==> config.mk <==
export PLATFORM = asap7
export DESIGN_NAME = ks_add_sequencer
export DESIGN_NICKNAME = d
export VERILOG_FILES = /design/src/rtl/ks_seq_pkg.sv /design/src/rtl/ks_adder4.sv /design/src/rtl/ks_add_sequencer.sv
export SDC_FILE = /design/constraint.sdc
export NUM_CORES = 1
export LEC_CHECK = 0
export BUFFER_PORTS_ARGS = -buffer_cell BUFx2_ASAP7_75t_R
export CAP_MARGIN = 10
export CORE_ASPECT_RATIO = 0.7
export CORE_MARGIN = 3
export CORE_UTILIZATION = 41
export CORNER = TC
export DETAILED_ROUTE_END_ITERATION = 8
export PLACE_DENSITY = 0.65
export SYNTH_ARGS = -nofsm -noshare
export SYNTH_HDL_FRONTEND = slang
export SYNTH_SLANG_ARGS = --single-unit
==> constraint.sdc <==
# times in ps, capacitances in fF
create_clock -name clk -period 470 [get_ports clk]
set_input_delay 70.5 -clock clk [delete_from_list [all_inputs] [get_ports clk]]
set_output_delay 70.5 -clock clk [all_outputs]
set_load 10 [all_outputs]
==> src/rtl/ks_seq_pkg.sv <==
// Shared types and constants for the nibble-serial Kogge-Stone add sequencer.
package ks_seq_pkg;

   localparam int NIB_W = 4;

   typedef enum logic [1:0] {
      IDLE = 2'd0,
      ADD  = 2'd1,
      DONE = 2'd2
   } state_t;

endpackage

==> src/rtl/ks_adder4.sv <==
// Combinational 4-bit Kogge-Stone adder slice with carry in/out.
module ks_adder4 (
   input  logic [3:0] a,
   input  logic [3:0] b,
   input  logic       cin,
   output logic [3:0] sum,
   output logic       cout
);

   logic [3:0] g, p, gg, g1, p1, g2;

   // Carry-in is folded into bit 0's generate so the prefix tree sees it.
   always_comb begin
      g     = a & b;
      p     = a ^ b;
      gg    = {g[3:1], g[0] | (p[0] & cin)};

      g1[0] = gg[0];
      p1[0] = p[0];
      for (int i = 1; i < 4; i++) begin
         g1[i] = gg[i] | (p[i] & gg[i-1]);
         p1[i] = p[i] & p[i-1];
      end

      g2[1:0] = g1[1:0];
      for (int i = 2; i < 4; i++) begin
         g2[i] = g1[i] | (p1[i] & g1[i-2]);
      end

      sum  = p ^ {g2[2:0], cin};
      cout = g2[3];
   end

endmodule

==> src/rtl/ks_add_sequencer.sv <==
// Two-requester round-robin add sequencer, one 4-bit Kogge-Stone pass per cycle.
// Optional subtract mode (b inverted, carry-in 1) when KS_SEQ_SUB_EN is defined.
module ks_add_sequencer
   import ks_seq_pkg::*;
#(
   parameter int WIDTH = 16
) (
   input  logic             clk,
   input  logic             rst,
   input  logic             req0_valid,
   output logic             req0_ready,
   input  logic [WIDTH-1:0] req0_a,
   input  logic [WIDTH-1:0] req0_b,
   input  logic             req1_valid,
   output logic             req1_ready,
   input  logic [WIDTH-1:0] req1_a,
   input  logic [WIDTH-1:0] req1_b,
`ifdef KS_SEQ_SUB_EN
   input  logic             req0_sub,
   input  logic             req1_sub,
`endif
   output logic             res_valid,
   input  logic             res_ready,
   output logic [WIDTH-1:0] res_sum,
   output logic             res_cout,
   output logic             res_id,
   output logic             busy,
   output state_t           state_dbg
);

   localparam int NIB = WIDTH / NIB_W;
   localparam int IW  = (NIB > 1) ? $clog2(NIB) : 1;

   // Handshakes: a transfer happens on a rising edge where valid and ready are
   // both high. req*_ready is a one-cycle grant pulse from IDLE only; res_valid
   // holds with stable data until res_ready is seen.

   state_t           state;
   logic             ptr;
   logic [IW-1:0]    idx;
   logic             carry;
   logic [WIDTH-1:0] a_q, b_q;
   logic             grant0, grant1;
   logic [3:0]       nib_a, nib_b, nib_s;
   logic             nib_c;
`ifdef KS_SEQ_SUB_EN
   logic             sub_q;
`endif

   always_comb begin
      grant0 = 1'b0;
      grant1 = 1'b0;
      if (!rst && state == IDLE) begin
         if (req0_valid && (!req1_valid || !ptr))
            grant0 = 1'b1;
         else if (req1_valid)
            grant1 = 1'b1;
      end
   end

   assign req0_ready = grant0;
   assign req1_ready = grant1;
   assign busy       = (state != IDLE);
   assign state_dbg  = state;

   always_comb begin
      nib_a = a_q[idx*NIB_W +: NIB_W];
`ifdef KS_SEQ_SUB_EN
      nib_b = b_q[idx*NIB_W +: NIB_W] ^ {NIB_W{sub_q}};
`else
      nib_b = b_q[idx*NIB_W +: NIB_W];
`endif
   end

   ks_adder4 u_adder4 (
      .a    (nib_a),
      .b    (nib_b),
      .cin  (carry),
      .sum  (nib_s),
      .cout (nib_c)
   );

   always_ff @(posedge clk) begin
      if (rst) begin
         state     <= IDLE;
         ptr       <= 1'b0;
         idx       <= '0;
         carry     <= 1'b0;
         a_q       <= '0;
         b_q       <= '0;
         res_sum   <= '0;
         res_cout  <= 1'b0;
         res_id    <= 1'b0;
         res_valid <= 1'b0;
`ifdef KS_SEQ_SUB_EN
         sub_q     <= 1'b0;
`endif
      end else begin
         case (state)
            IDLE: begin
               if (grant0 || grant1) begin
                  a_q      <= grant1 ? req1_a : req0_a;
                  b_q      <= grant1 ? req1_b : req0_b;
                  res_id   <= grant1;
                  ptr      <= grant0;
                  idx      <= '0;
                  res_sum  <= '0;
                  res_cout <= 1'b0;
`ifdef KS_SEQ_SUB_EN
                  sub_q    <= grant1 ? req1_sub : req0_sub;
                  carry    <= grant1 ? req1_sub : req0_sub;
`else
                  carry    <= 1'b0;
`endif
                  state    <= ADD;
               end
            end
            ADD: begin
               res_sum[idx*NIB_W +: NIB_W] <= nib_s;
               carry <= nib_c;
               if (idx == IW'(NIB - 1)) begin
                  idx       <= '0;
                  res_cout  <= nib_c;
                  res_valid <= 1'b1;
                  state     <= DONE;
               end else begin
                  idx <= idx + IW'(1);
               end
            end
            DONE: begin
               if (res_ready) begin
                  res_valid <= 1'b0;
                  state     <= IDLE;
               end
            end
            default: state <= IDLE;
         endcase
      end
   end

endmodule

# Word level (Yosys, flattened, before mapping)
# Index checks and enable logic that the tools add are counted.
# op_classes
bitwise_logic	17
shift	4
n_mux	24
order_cmp	0
reduce_logical	16
div	0
addsub	2
n_eq_ne	6
mul	0
# op_table
op	n
$mux W16	3
$neg A4 Y34	1
$shift A4 B34 Y16 const A	1
$shiftx A4 B34 Y16	1
$pmux W16 S2	1
$shiftx A16 B5 Y4	2
$bwmux W16	1
$mux W2	5
$mux W1	9
$reduce_and A3 Y1	3
$and A1 B1 Y1	8
$xor A4 B4 Y4	2
$or A1 B1 Y1	6
$pmux W1 S2	3
$pmux W2 S3	1
$reduce_bool A2 Y1	3
$and A4 B4 Y4	1
$eq A2 B2 Y1 const B	2
$ne A2 B2 Y1 const B	2
$pmux W2 S2	1
$reduce_and A2 Y1	2
$logic_not A1 Y1	3
$add A2 B1 Y2 const B	1
$eq A2 B1 Y1 const B	1
4 further kinds	6
# word_totals
mem_bits_ro	0
out_inout_bits	24
elab_cells	79
regBits	57
mem_count	0
latch_bits	0
ram_bits	0

# Logic depth before layout (Yosys ltp)
# Gate-level depths: netlist of run 1.
# logic_depth
ltp_word	10
mapped_depth	13
depth_no_buf	11

# Cells and area by module
# Synthesis of run 1 repeated with hierarchy kept, for this count alone.
# hier_totals
cells_unflattened	393
hier_area_um2	46.656
# by_module_without_submodules
mod	cells_per_inst	area_per_inst_um2	seq_area_each_um2	n_inst
ks_add_sequencer	379	44.892	16.621	1
ks_adder4	14	1.764	0.000	1

# Worst setup path before layout of run 1
# OpenSTA, ideal clock, no wires.
# synth_timing
path_type	reg-to-reg
from	register idx[1]
to	register carry
path_stages_with_launch	14
path_buffers	2
path_slack_ps	73.2
t_arrival_ps	375.3
t_required_ps	448.5
setup_ps	21.5
period_less_slack_ps	396.8
cell_sequence	DFFHQNx1 -> BUFx4f -> BUFx3 -> AND2x2 -> AO21x1 -> OR2x2 -> OA21x2 -> FAx1 -> INVx1 -> FAx1 -> MAJx2 -> MAJx2 -> NAND2x2 -> AOI21x1
# synth_between
elab_chain_cells	9
word_cells_on_any_way	14
classes_between	shift: 2; mux: 1; bitwise: 11
# synth_rtl
item	line_no	rtl
from (decl)	ks_add_sequencer.sv:40	logic [IW-1:0] idx;
from (signal assigned)	ks_add_sequencer.sv:127	idx <= idx + IW'(1);
$shiftx A16 B5 Y4 (on tied branches)	ks_add_sequencer.sv:67, ks_add_sequencer.sv:71	
$xor A4 B4 Y4	ks_adder4.sv:15	p = a ^ b;
$and A1 B1 Y1	ks_adder4.sv:16	gg = {g[3:1], g[0] | (p[0] & cin)};
$or A1 B1 Y1	ks_adder4.sv:16	
$and A1 B1 Y1	ks_adder4.sv:21	g1[i] = gg[i] | (p[i] & gg[i-1]);
$or A1 B1 Y1	ks_adder4.sv:21	
$and A1 B1 Y1	ks_adder4.sv:27	g2[i] = g1[i] | (p1[i] & g1[i-2]);
$or A1 B1 Y1 (*)	ks_adder4.sv:27	
$pmux W1 S2 (*)	ks_add_sequencer.sv:99	case (state)
to (signal assigned)	ks_add_sequencer.sv:120	carry <= nib_c;
to (decl)	ks_add_sequencer.sv:41	logic carry;
# Mark *: on every way between the ends. The rest lies on a longest branch, timed or not.
# A chain may end at the register's enable or synchronous reset.

# Final worst setup path of run 1
# layout_timing
from	register idx[1]
to	register res_sum[1]
# layout_between
elab_chain_cells	10
word_cells_on_any_way	19
classes_between	add/sub: 1; shift: 4; mux: 2; bitwise: 12
# layout_rtl
item	line_no	rtl
$shiftx A16 B5 Y4 (on tied branches)	ks_add_sequencer.sv:67, ks_add_sequencer.sv:71	
$xor A4 B4 Y4	ks_adder4.sv:15	
$and A1 B1 Y1	ks_adder4.sv:16	
$or A1 B1 Y1	ks_adder4.sv:16	
$and A1 B1 Y1 (on tied branches)	ks_adder4.sv:21, ks_adder4.sv:27	
$or A1 B1 Y1 (on tied branches)	ks_adder4.sv:21, ks_adder4.sv:27	
$xor A4 B4 Y4	ks_adder4.sv:30	sum = p ^ {g2[2:0], cin};
$shiftx A4 B34 Y16	ks_add_sequencer.sv:119	res_sum[idx*NIB_W +: NIB_W] <= nib_s;
$bwmux W16 (*)	ks_add_sequencer.sv:119	
$pmux W16 S2 (*)	ks_add_sequencer.sv:99	
to (signal, indexed assignment)	ks_add_sequencer.sv:119	
to (decl)	ks_add_sequencer.sv:24	output logic [WIDTH-1:0] res_sum,
# Marks and branches as above.

==> flow_summary.json, run 1 <==
{
  "io_pins": 93,
  "worst-path-max-fanout": 12,
  "total_power_uw": 356,
  "min_period_over_period": 0.823,
  "syn_inst": 384,
  "numCtsBuffers": 9,
  "grt_use_total": 0.0496,
  "nNetsFinal": 535,
  "whs_ps": 42.3,
  "ys_seq_area_frac": 0.357,
  "syn_area_per_cell_sq_um": 0.121,
  "cts_buffer_depth": 2,
  "grt_pass1_vias": 3313,
  "ys_ff_latch": 57,
  "reg2reg_depth": 9,
  "synth_fp_nets": 455,
  "critPathMaxStageDelay_ps": 88,
  "slew_headroom": 0.386,
  "insertedDiodeCount": 0,
  "ys.flop_type": "DFFHQNx1",
  "drv.max_cap_violation_count": 0,
  "crit_required_ps": 525,
  "cts_tree": "built",
  "clk_latency_ps": 60,
  "pre_cts_ws_ps": 83.5,
  "portBuffers": 92,
  "yosys_warnings": 1,
  "postCtsResizedCells": 0,
  "criticalPathCategory": "flip-flop to flip-flop",
  "vdd_ir_drop_max_v": 0.00158,
  "tightest_slew_ps": 197,
  "period_needed_ps": 387,
  "cts_setup_buffers": 0,
  "slowest_stage": "FAx1",
  "rows": 32,
  "cts.sinks": 57,
  "drtPass1Iterations": 4,
  "grt_max_degree": 35,
  "hold_path_depth": 3,
  "fin_skew_ps": 3.70,
  "worstHoldPathType": "input pin to flip-flop",
  "syn2layout_area_growth_pct": 17.9,
  "cp_common_cell": "FAx1",
  "seq_area_sq_um": 16.6,
  "slew_viol_final": 0,
  "synth_cell_type_count": 29,
  "vias": 3511,
  "path_delay_family": "adder cells",
  "syn_area_sq_um": 46.6,
  "grt_pass1_wl_microns": 1760,
  "crit_arrival_ps": 442,
  "run_status": "completed",
  "die_h_microns": 14.9,
  "power_density_mw_per_mm2": 6490,
  "post-place-cells": 517,
  "initial_core_util": 0.425,
  "setup_viol": 0,
  "final_cell_mix": "BUFx2 (93), DFFHQNx1 (57), AND2x2 (45), NAND2x1 (45), AO21x1 (43)",
  "htreeDepth": 3,
  "multi_input_area_sq_um": 26.0,
  "crit_chain": "INVx2 > AO21x1 > OR2x2 > OA21x2 > FAx1 > INVx1 > FAx1 > AO22x1 > AND2x2",
  "cp-end-kind": "flip-flop",
  "layout_commonest_cell": "BUFx2",
  "clk_pin_slew_worst_paths_ps": 18,
  "leakage_nw": 50.3,
  "fill_cells": 589,
  "core_region_area_sq_um": 110,
  "rsz0062_at_grt": "no",
  "avgViaCountPerCell": 6.60,
  "grt-ovfl-total": 0,
  "cts_root_buf": "BUFx4",
  "fin_cells": 532,
  "crit_buf_inv": 2,
  "drt_iter0_markers": 149,
  "die_area_sq_um": 279,
  "cts_hold_buf": 0,
  "synth_async_sr_flop_share": 0,
  "fin_tns_setup_ps": 0,
  "route.detailed.drc": 0,
  "fin_ws_ps": 83.3,
  "wirelength_microns": 1140,
  "path_depth": 9,
  "max_freq_mhz": 2590,
  "worst_setup_path_start_kind": "flip-flop",
  "die_w_microns": 18.7,
  "drive_gt1_frac": 0.489,
  "wire_per_inst_microns": 2.15,
  "ant_nets": 0,
  "final_hold_viol_count": 0,
  "gp_congestion": 0.549,
  "dp_hpwl_microns": 924
}
power by group:
part           leakage (nW)  total (mW)  switching, mW  internal (mW)
clock network          1.71       0.100         0.0508         0.0496
logic                  35.8      0.0908         0.0472         0.0436
registers              12.7       0.165        0.00841          0.157
total                  50.3       0.356          0.106          0.250
state kept, by name, indices dropped and copies added, names as in the netlist:
signal	cells
res_id	1
carry	1
idx	2
b_q	16
res_cout	1
res_valid	1
ptr	1
state_dbg	2
res_sum	16
a_q	16
final cells by class:
cell class | instances | area share
repair buffers | 98 | 0.133
clock inverters | 2 | 0.00266
multi-input cells | 261 | 0.473
clock buffers | 13 | 0.0244
well taps | 64 | 0.0340
flip-flops and latches | 57 | 0.303
inverters | 37 | 0.0303
cells by family after synthesis:
| group | count (synthesis) | synth area share |
|---|---|---|
| buffers and inverters | 66 | 0.0852 |
| and+or+nand+nor | 134 | 0.259 |
| AOI/OAI and AO/OA | 118 | 0.267 |
| DFF | 57 | 0.357 |
| xor gates and xnor gates | 4 | 0.0147 |
| adders and majority gates | 5 | 0.0172 |
layer usage:
| metal | wire [microns] | global-route usage | up-vias |
|---|---|---|---|
| M5 | 84 | 0.0266 | 0 |
| M6 | 0 | 0 | 0 |
| M7 | 0 | 0 | - |
| M2 | 439 | 0.106 | 1799 |
| M4 | 192 | 0.0409 | 59 |
| M3 | 427 | 0.0753 | 210 |
| M1 | - | - | 1443 |
synth_stat cells (8+ instances only):
master	n	area, sq um
BUFx2	22	1.60
OAI21x1	10	1.17
OA21x2	9	0.919
OR2x2	8	0.700
INVx1	34	1.49
OA211x2	41	4.78
NAND2x1	45	3.94
NOR2x1	11	0.962
AO21x1	43	3.76
OR3x1	10	0.875
DFFHQNx1	57	16.6
AND2x2	45	3.94
worst paths after layout:
check,start,to,slack [ps]
worst max-delay path,idx[1],res_sum[1],83
worst min-delay path,res_ready,state_dbg[1],42
worst max register to register,idx[1],res_sum[1],83
worst min register to register,res_id,res_id,63
worst reg2reg max path, stage by stage, from the launching register on:
cell and delay, ps:
DFFHQNx1 74, INVx2 37, AO21x1 30, OR2x2 22
OA21x2 20, FAx1 24, INVx1 24, FAx1 88
AO22x1 43, AND2x2 20
metrics by stage:
stage | util | instance area, sq um
floorplan | - | 46.6
global placement | 0.487 | 53.4
detailed placement | 0.487 | 53.4
CTS | 0.501 | 54.9
global route | 0.501 | 54.9
finish | 0.501 | 54.9
Note: power is estimated with default switching activity, not from simulation.
==> run 2, diff against run 1 <==
==> constraint.sdc (replaced) <==
# times in ps, capacitances in fF
create_clock -name clk -period 360 [get_ports clk]
set_input_delay 54 -clock clk [delete_from_list [all_inputs] [get_ports clk]]
set_output_delay 54 -clock clk [all_outputs]
set_load 10 [all_outputs]
==> flow_summary.json, run 2 (synthesis results as in run 1) <==
{
  "cts_setup_buffers": 0,
  "cts_buffer_depth": 2,
  "reg2reg_from": "idx[1]",
  "leakage_nw": 53.0,
  "initial_core_util": 0.425,
  "die_h_microns": 14.9,
  "slew_headroom": 0.648,
  "rrSetupSlack_ps": 15,
  "portBuffers": 92,
  "wire_per_inst_microns": 2.15,
  "swShare": 0.282,
  "route.detailed.drc": 0,
  "switching_power_uw": 147,
  "reg_top3": "a_q (16), b_q (16), res_sum (16)",
  "fin_ws_ps": 15.1,
  "power_frac_comb": 0.240,
  "grt-ovfl-total": 0,
  "nNetsFinal": 544,
  "final_cell_mix": "BUFx2 (92), DFFHQNx1 (55), NAND2x1 (45)",
  "drive_gt1_frac": 0.504,
  "die_w_microns": 18.7,
  "wirelength_microns": 1170,
  "drtPass1Iterations": 3,
  "grt_pass1_wl_microns": 1800,
  "cp-end-kind": "flip-flop",
  "avgViaCountPerCell": 6.60,
  "vias": 3575,
  "run_status": "completed",
  "period_needed_ps": 345,
  "cts_hold_buf": 0,
  "final_hold_viol_count": 0,
  "io_pins": 93,
  "whs_ps": 17.9,
  "criticalPathCategory": "flip-flop to flip-flop",
  "worstSetupStartpoint": "idx[1]",
  "whs_endpoint": "state_dbg[1]",
  "vdd_ir_drop_max_v": 0.00218,
  "power_density_mw_per_mm2": 9210,
  "clk_pin_slew_worst_paths_ps": 22,
  "final_area_sq_um": 56.4,
  "slew_viol_final": 0,
  "worstHoldPathType": "input pin to flip-flop",
  "die_area_sq_um": 279,
  "tightest_slew_ps": 113,
  "cts_root_buf": "BUFx4",
  "p_int_uw": 373,
  "min_from": "res_ready",
  "worst-path-max-fanout": 8,
  "drt_iter0_markers": 91,
  "rsz0062_at_grt": "no",
  "reg2reg_depth": 10,
  "layout_commonest_cell": "BUFx2",
  "grt_use_total": 0.0504,
  "htreeDepth": 3,
  "numCtsBuffers": 9,
  "grt_pass1_vias": 3472,
  "finish.utilization": 0.515,
  "p_seq_frac": 0.412,
  "fin_skew_ps": 4.34,
  "reg2reg_to": "res_sum[1]",
  "fill_cells": 608,
  "crit_required_ps": 416,
  "rows": 32,
  "setup_viol": 0,
  "clk_latency_ps": 62,
  "dp_hpwl_microns": 922,
  "ant_nets": 0,
  "grt_max_degree": 46,
  "drv.max_cap_violation_count": 0,
  "gp_congestion": 0.529,
  "max_freq_mhz": 2900,
  "clkPwrFrac": 0.347,
  "insertedDiodeCount": 0,
  "pre_cts_ws_ps": 13.6,
  "cts.sinks": 57,
  "crit_arrival_ps": 401,
  "syn2layout_area_growth_pct": 21.2,
  "hold_path_depth": 3,
  "worst_setup_path_start_kind": "flip-flop",
  "cts_tree": "built",
  "post_dp_cell_area_sq_um": 54.3,
  "min_period_over_period": 0.958,
  "core_region_area_sq_um": 110
}
-- run 2: cell types whose count changed in the layout (fill, tap and decap cells not counted), moves of 2 or more --
cell,delta
BUFx3,+9
BUFx10,+2
DFFHQNx1,-2
DFFHQNx2,+2
-- run 2: stage by stage --
stage	cells	setup TNS, ps	total power [mW]
after global placement	526	0	0.346
final	542	0	0.520
after global routing	542	0	0.535
after detailed placement	526	0	0.347
after CTS	542	0	0.522
after floorplan	384	-99.1	0.319
-- run 2: area by class of cell --
type,count,area [sq um],area share
multi-input cells,261,26.0,0.461
clock inverters,2,0.146,0.00258
inverters,37,1.68,0.0297
flip-flops and latches,57,16.7,0.295
well taps,64,1.87,0.0331
clock buffers,14,2.00,0.0354
repair buffers,107,8.08,0.143
-- run 2: worst max-delay path, cell delays in order, from the launching register on --
cell	delay, ps
DFFHQNx2	79
AND2x4	28
AO21x1	21
OR2x2	23
OA21x2	20
FAx1	23
INVx1	21
FAx1	53
BUFx3	26
AO22x1	26
AND2x2	19
-- run 2: per-layer routing --
metal | track usage | routed length, microns | up-vias
M1 | - | - | 1461
M2 | 0.109 | 479 | 1887
M3 | 0.0747 | 424 | 174
M4 | 0.0423 | 176 | 53
M5 | 0.0263 | 86 | 0
M6 | 0 | 0 | 0
M7 | 0 | 0 | -
-- run 2: power groups by stage --
stage | Combinational (mW) | Sequential, mW | Clock, mW
after floorplan | 0.0988 | 0.220 | 0
after global placement | 0.124 | 0.222 | 0
after detailed placement | 0.125 | 0.221 | 0
after CTS | 0.126 | 0.214 | 0.182
after global routing | 0.132 | 0.215 | 0.189
final | 0.125 | 0.214 | 0.181
-- run 2: timing repair --
item,4_1_cts,5_1_grt
pin swaps,0,0
endpoints found under the setup margin,1,1
resized for setup,1,1
-- run 2: worst max-delay path by stage --
stage / endpoint / slack [ps]
final: res_sum[1] / 15
after global routing: req1_ready / 6
after CTS: req1_ready / 6
after detailed placement: res_sum[9] / 14
after global placement: res_sum[1] / 22
after floorplan: res_cout / -19
==> run 3, diff against run 2 <==
--- a/config.mk
+++ b/config.mk
@@ -13,6 +13,7 @@
 export CORNER = TC
 export DETAILED_ROUTE_END_ITERATION = 8
 export PLACE_DENSITY = 0.65
+export REMOVE_ABC_BUFFERS = 1
 export SYNTH_ARGS = -nofsm -noshare
 export SYNTH_HDL_FRONTEND = slang
 export SYNTH_SLANG_ARGS = --single-unit
==> flow_summary.json, run 3 (synthesis results as in run 1) <==
{
  "nNetsFinal": 542,
  "max_freq_mhz": 2910,
  "power_density_mw_per_mm2": 8650,
  "die_h_microns": 14.9,
  "io_pins": 93,
  "min_from": "res_ready",
  "worst_setup_path_start_kind": "flip-flop",
  "slew_viol_final": 0,
  "grt_use_total": 0.0472,
  "vdd_ir_drop_max_v": 0.00216,
  "cts_tree": "built",
  "grt_max_degree": 57,
  "drv.max_cap_violation_count": 0,
  "insertedDiodeCount": 0,
  "worstHoldPathType": "input pin to flip-flop",
  "final_hold_viol_count": 0,
  "whs_endpoint": "state_dbg[1]",
  "die_area_sq_um": 279,
  "gp_congestion": 0.515,
  "cts_setup_buffers": 0,
  "slew_headroom": 0.631,
  "total_power_uw": 483,
  "reg2reg_to": "carry",
  "dp_hpwl_microns": 873,
  "reg_top3": "a_q (16), b_q (16), res_sum (16)",
  "wl_m4_microns": 194,
  "initial_core_util": 0.425,
  "run_status": "completed",
  "tightest_slew_ps": 118,
  "wire_per_inst_microns": 2.01,
  "reg2reg_depth": 11,
  "setup_viol": 0,
  "layout_commonest_cell": "BUFx2",
  "m3_length_microns": 379,
  "worst-path-max-fanout": 33,
  "reg2reg_from": "idx[1]",
  "drt_iter0_markers": 103,
  "fill_cells": 610,
  "drtPass1Iterations": 3,
  "portBuffers": 92,
  "rrSetupSlack_ps": 21,
  "grt-ovfl-total": 0,
  "numCtsBuffers": 9,
  "hold_path_depth": 3,
  "whs_ps": 19.0,
  "rows": 32,
  "cp-end-kind": "output pin",
  "rsz0062_at_grt": "no",
  "route.detailed.drc": 0,
  "core_region_area_sq_um": 110,
  "syn2layout_area_growth_pct": 19.9,
  "clk_pin_slew_worst_paths_ps": 20,
  "fin_skew_ps": 4.12,
  "crit_required_ps": 306,
  "period_needed_ps": 344,
  "wl_m2_microns": 426,
  "criticalPathCategory": "flip-flop to output pin",
  "crit_arrival_ps": 290,
  "avgViaCountPerCell": 6.32,
  "grt_pass1_wl_microns": 1670,
  "min_period_over_period": 0.955,
  "final_cell_mix": "BUFx2 (94), DFFHQNx1 (55), AND2x2 (45), NAND2x1 (45), AO21x1 (43)",
  "fin_tns_setup_ps": 0,
  "drive_gt1_frac": 0.502,
  "grt_pass1_vias": 3343,
  "vias": 3415,
  "die_w_microns": 18.7,
  "ant_nets": 0,
  "wirelength_microns": 1090,
  "cts.sinks": 57,
  "cts_buffer_depth": 2,
  "htreeDepth": 3,
  "clk_latency_ps": 62,
  "cts_root_buf": "BUFx4",
  "leakage_nw": 51.8
}
run 3: cell types whose count changed in the layout (fill, tap and decap cells not counted), sizes merged:
cell / delta
BUF: -1
INV: -1
run 3: worst max path at each step:
| stage | to | start | slack [ps] |
|---|---|---|---|
| global route | req1_ready | state_dbg[0] | 5 |
| CTS | req1_ready | state_dbg[0] | 7 |
| finish | req1_ready | state_dbg[0] | 16 |
| floorplan | res_sum[1] | idx[1] | -95 |
| detailed placement | carry | idx[1] | 12 |
| global placement | carry | idx[1] | 20 |
run 3: area by class of cell:
class	instances	area [sq um]	share of cell area
multi-input cells	261	26.0	0.465
flip-flops and latches	57	16.7	0.298
clock buffers	15	1.62	0.0290
repair buffers	105	7.96	0.143
inverters	37	1.66	0.0298
well taps	64	1.87	0.0334
clock inverters	1	0.0729	0.00131
run 3: power breakdown:
| group | switching [mW] | internal, mW | total [mW] |
|---|---|---|---|
| logic | 0.0621 | 0.0607 | 0.123 |
| registers | 0.0102 | 0.204 | 0.215 |
| clock network | 0.0674 | 0.0778 | 0.145 |
run 3: repair_timing:
action	4_1_cts	5_1_grt
endpoints found under the hold margin	0	0
hold buffers	0	0
resized for setup	0	2
endpoints found under the setup margin	0	2
run 3: worst max-delay path: stages, from the launching register on:
cell	delay [ps]
DFFHQNx2	77
NAND2x2	17
OR3x1	37
INVx2	11
BUFx6f	24
BUFx2	48
run 3: per-layer routing:
layer,part of all wire,global-route usage
M2,0.39,0.0965
M3,0.35,0.0668
M4,0.18,0.0482
M5,0.080,0.0267
M6,0,0
M7,0,0
run 3: metrics by stage:
step,setup slack [ps],utilization,cells,cell area (sq um)
finish,16.3,0.509,540,55.8
global route,5.05,0.509,540,55.8
CTS,6.91,0.509,540,55.8
detailed placement,12.4,0.493,524,54.1
global placement,19.9,0.493,524,54.1
floorplan,-95.1,-,355,44.3
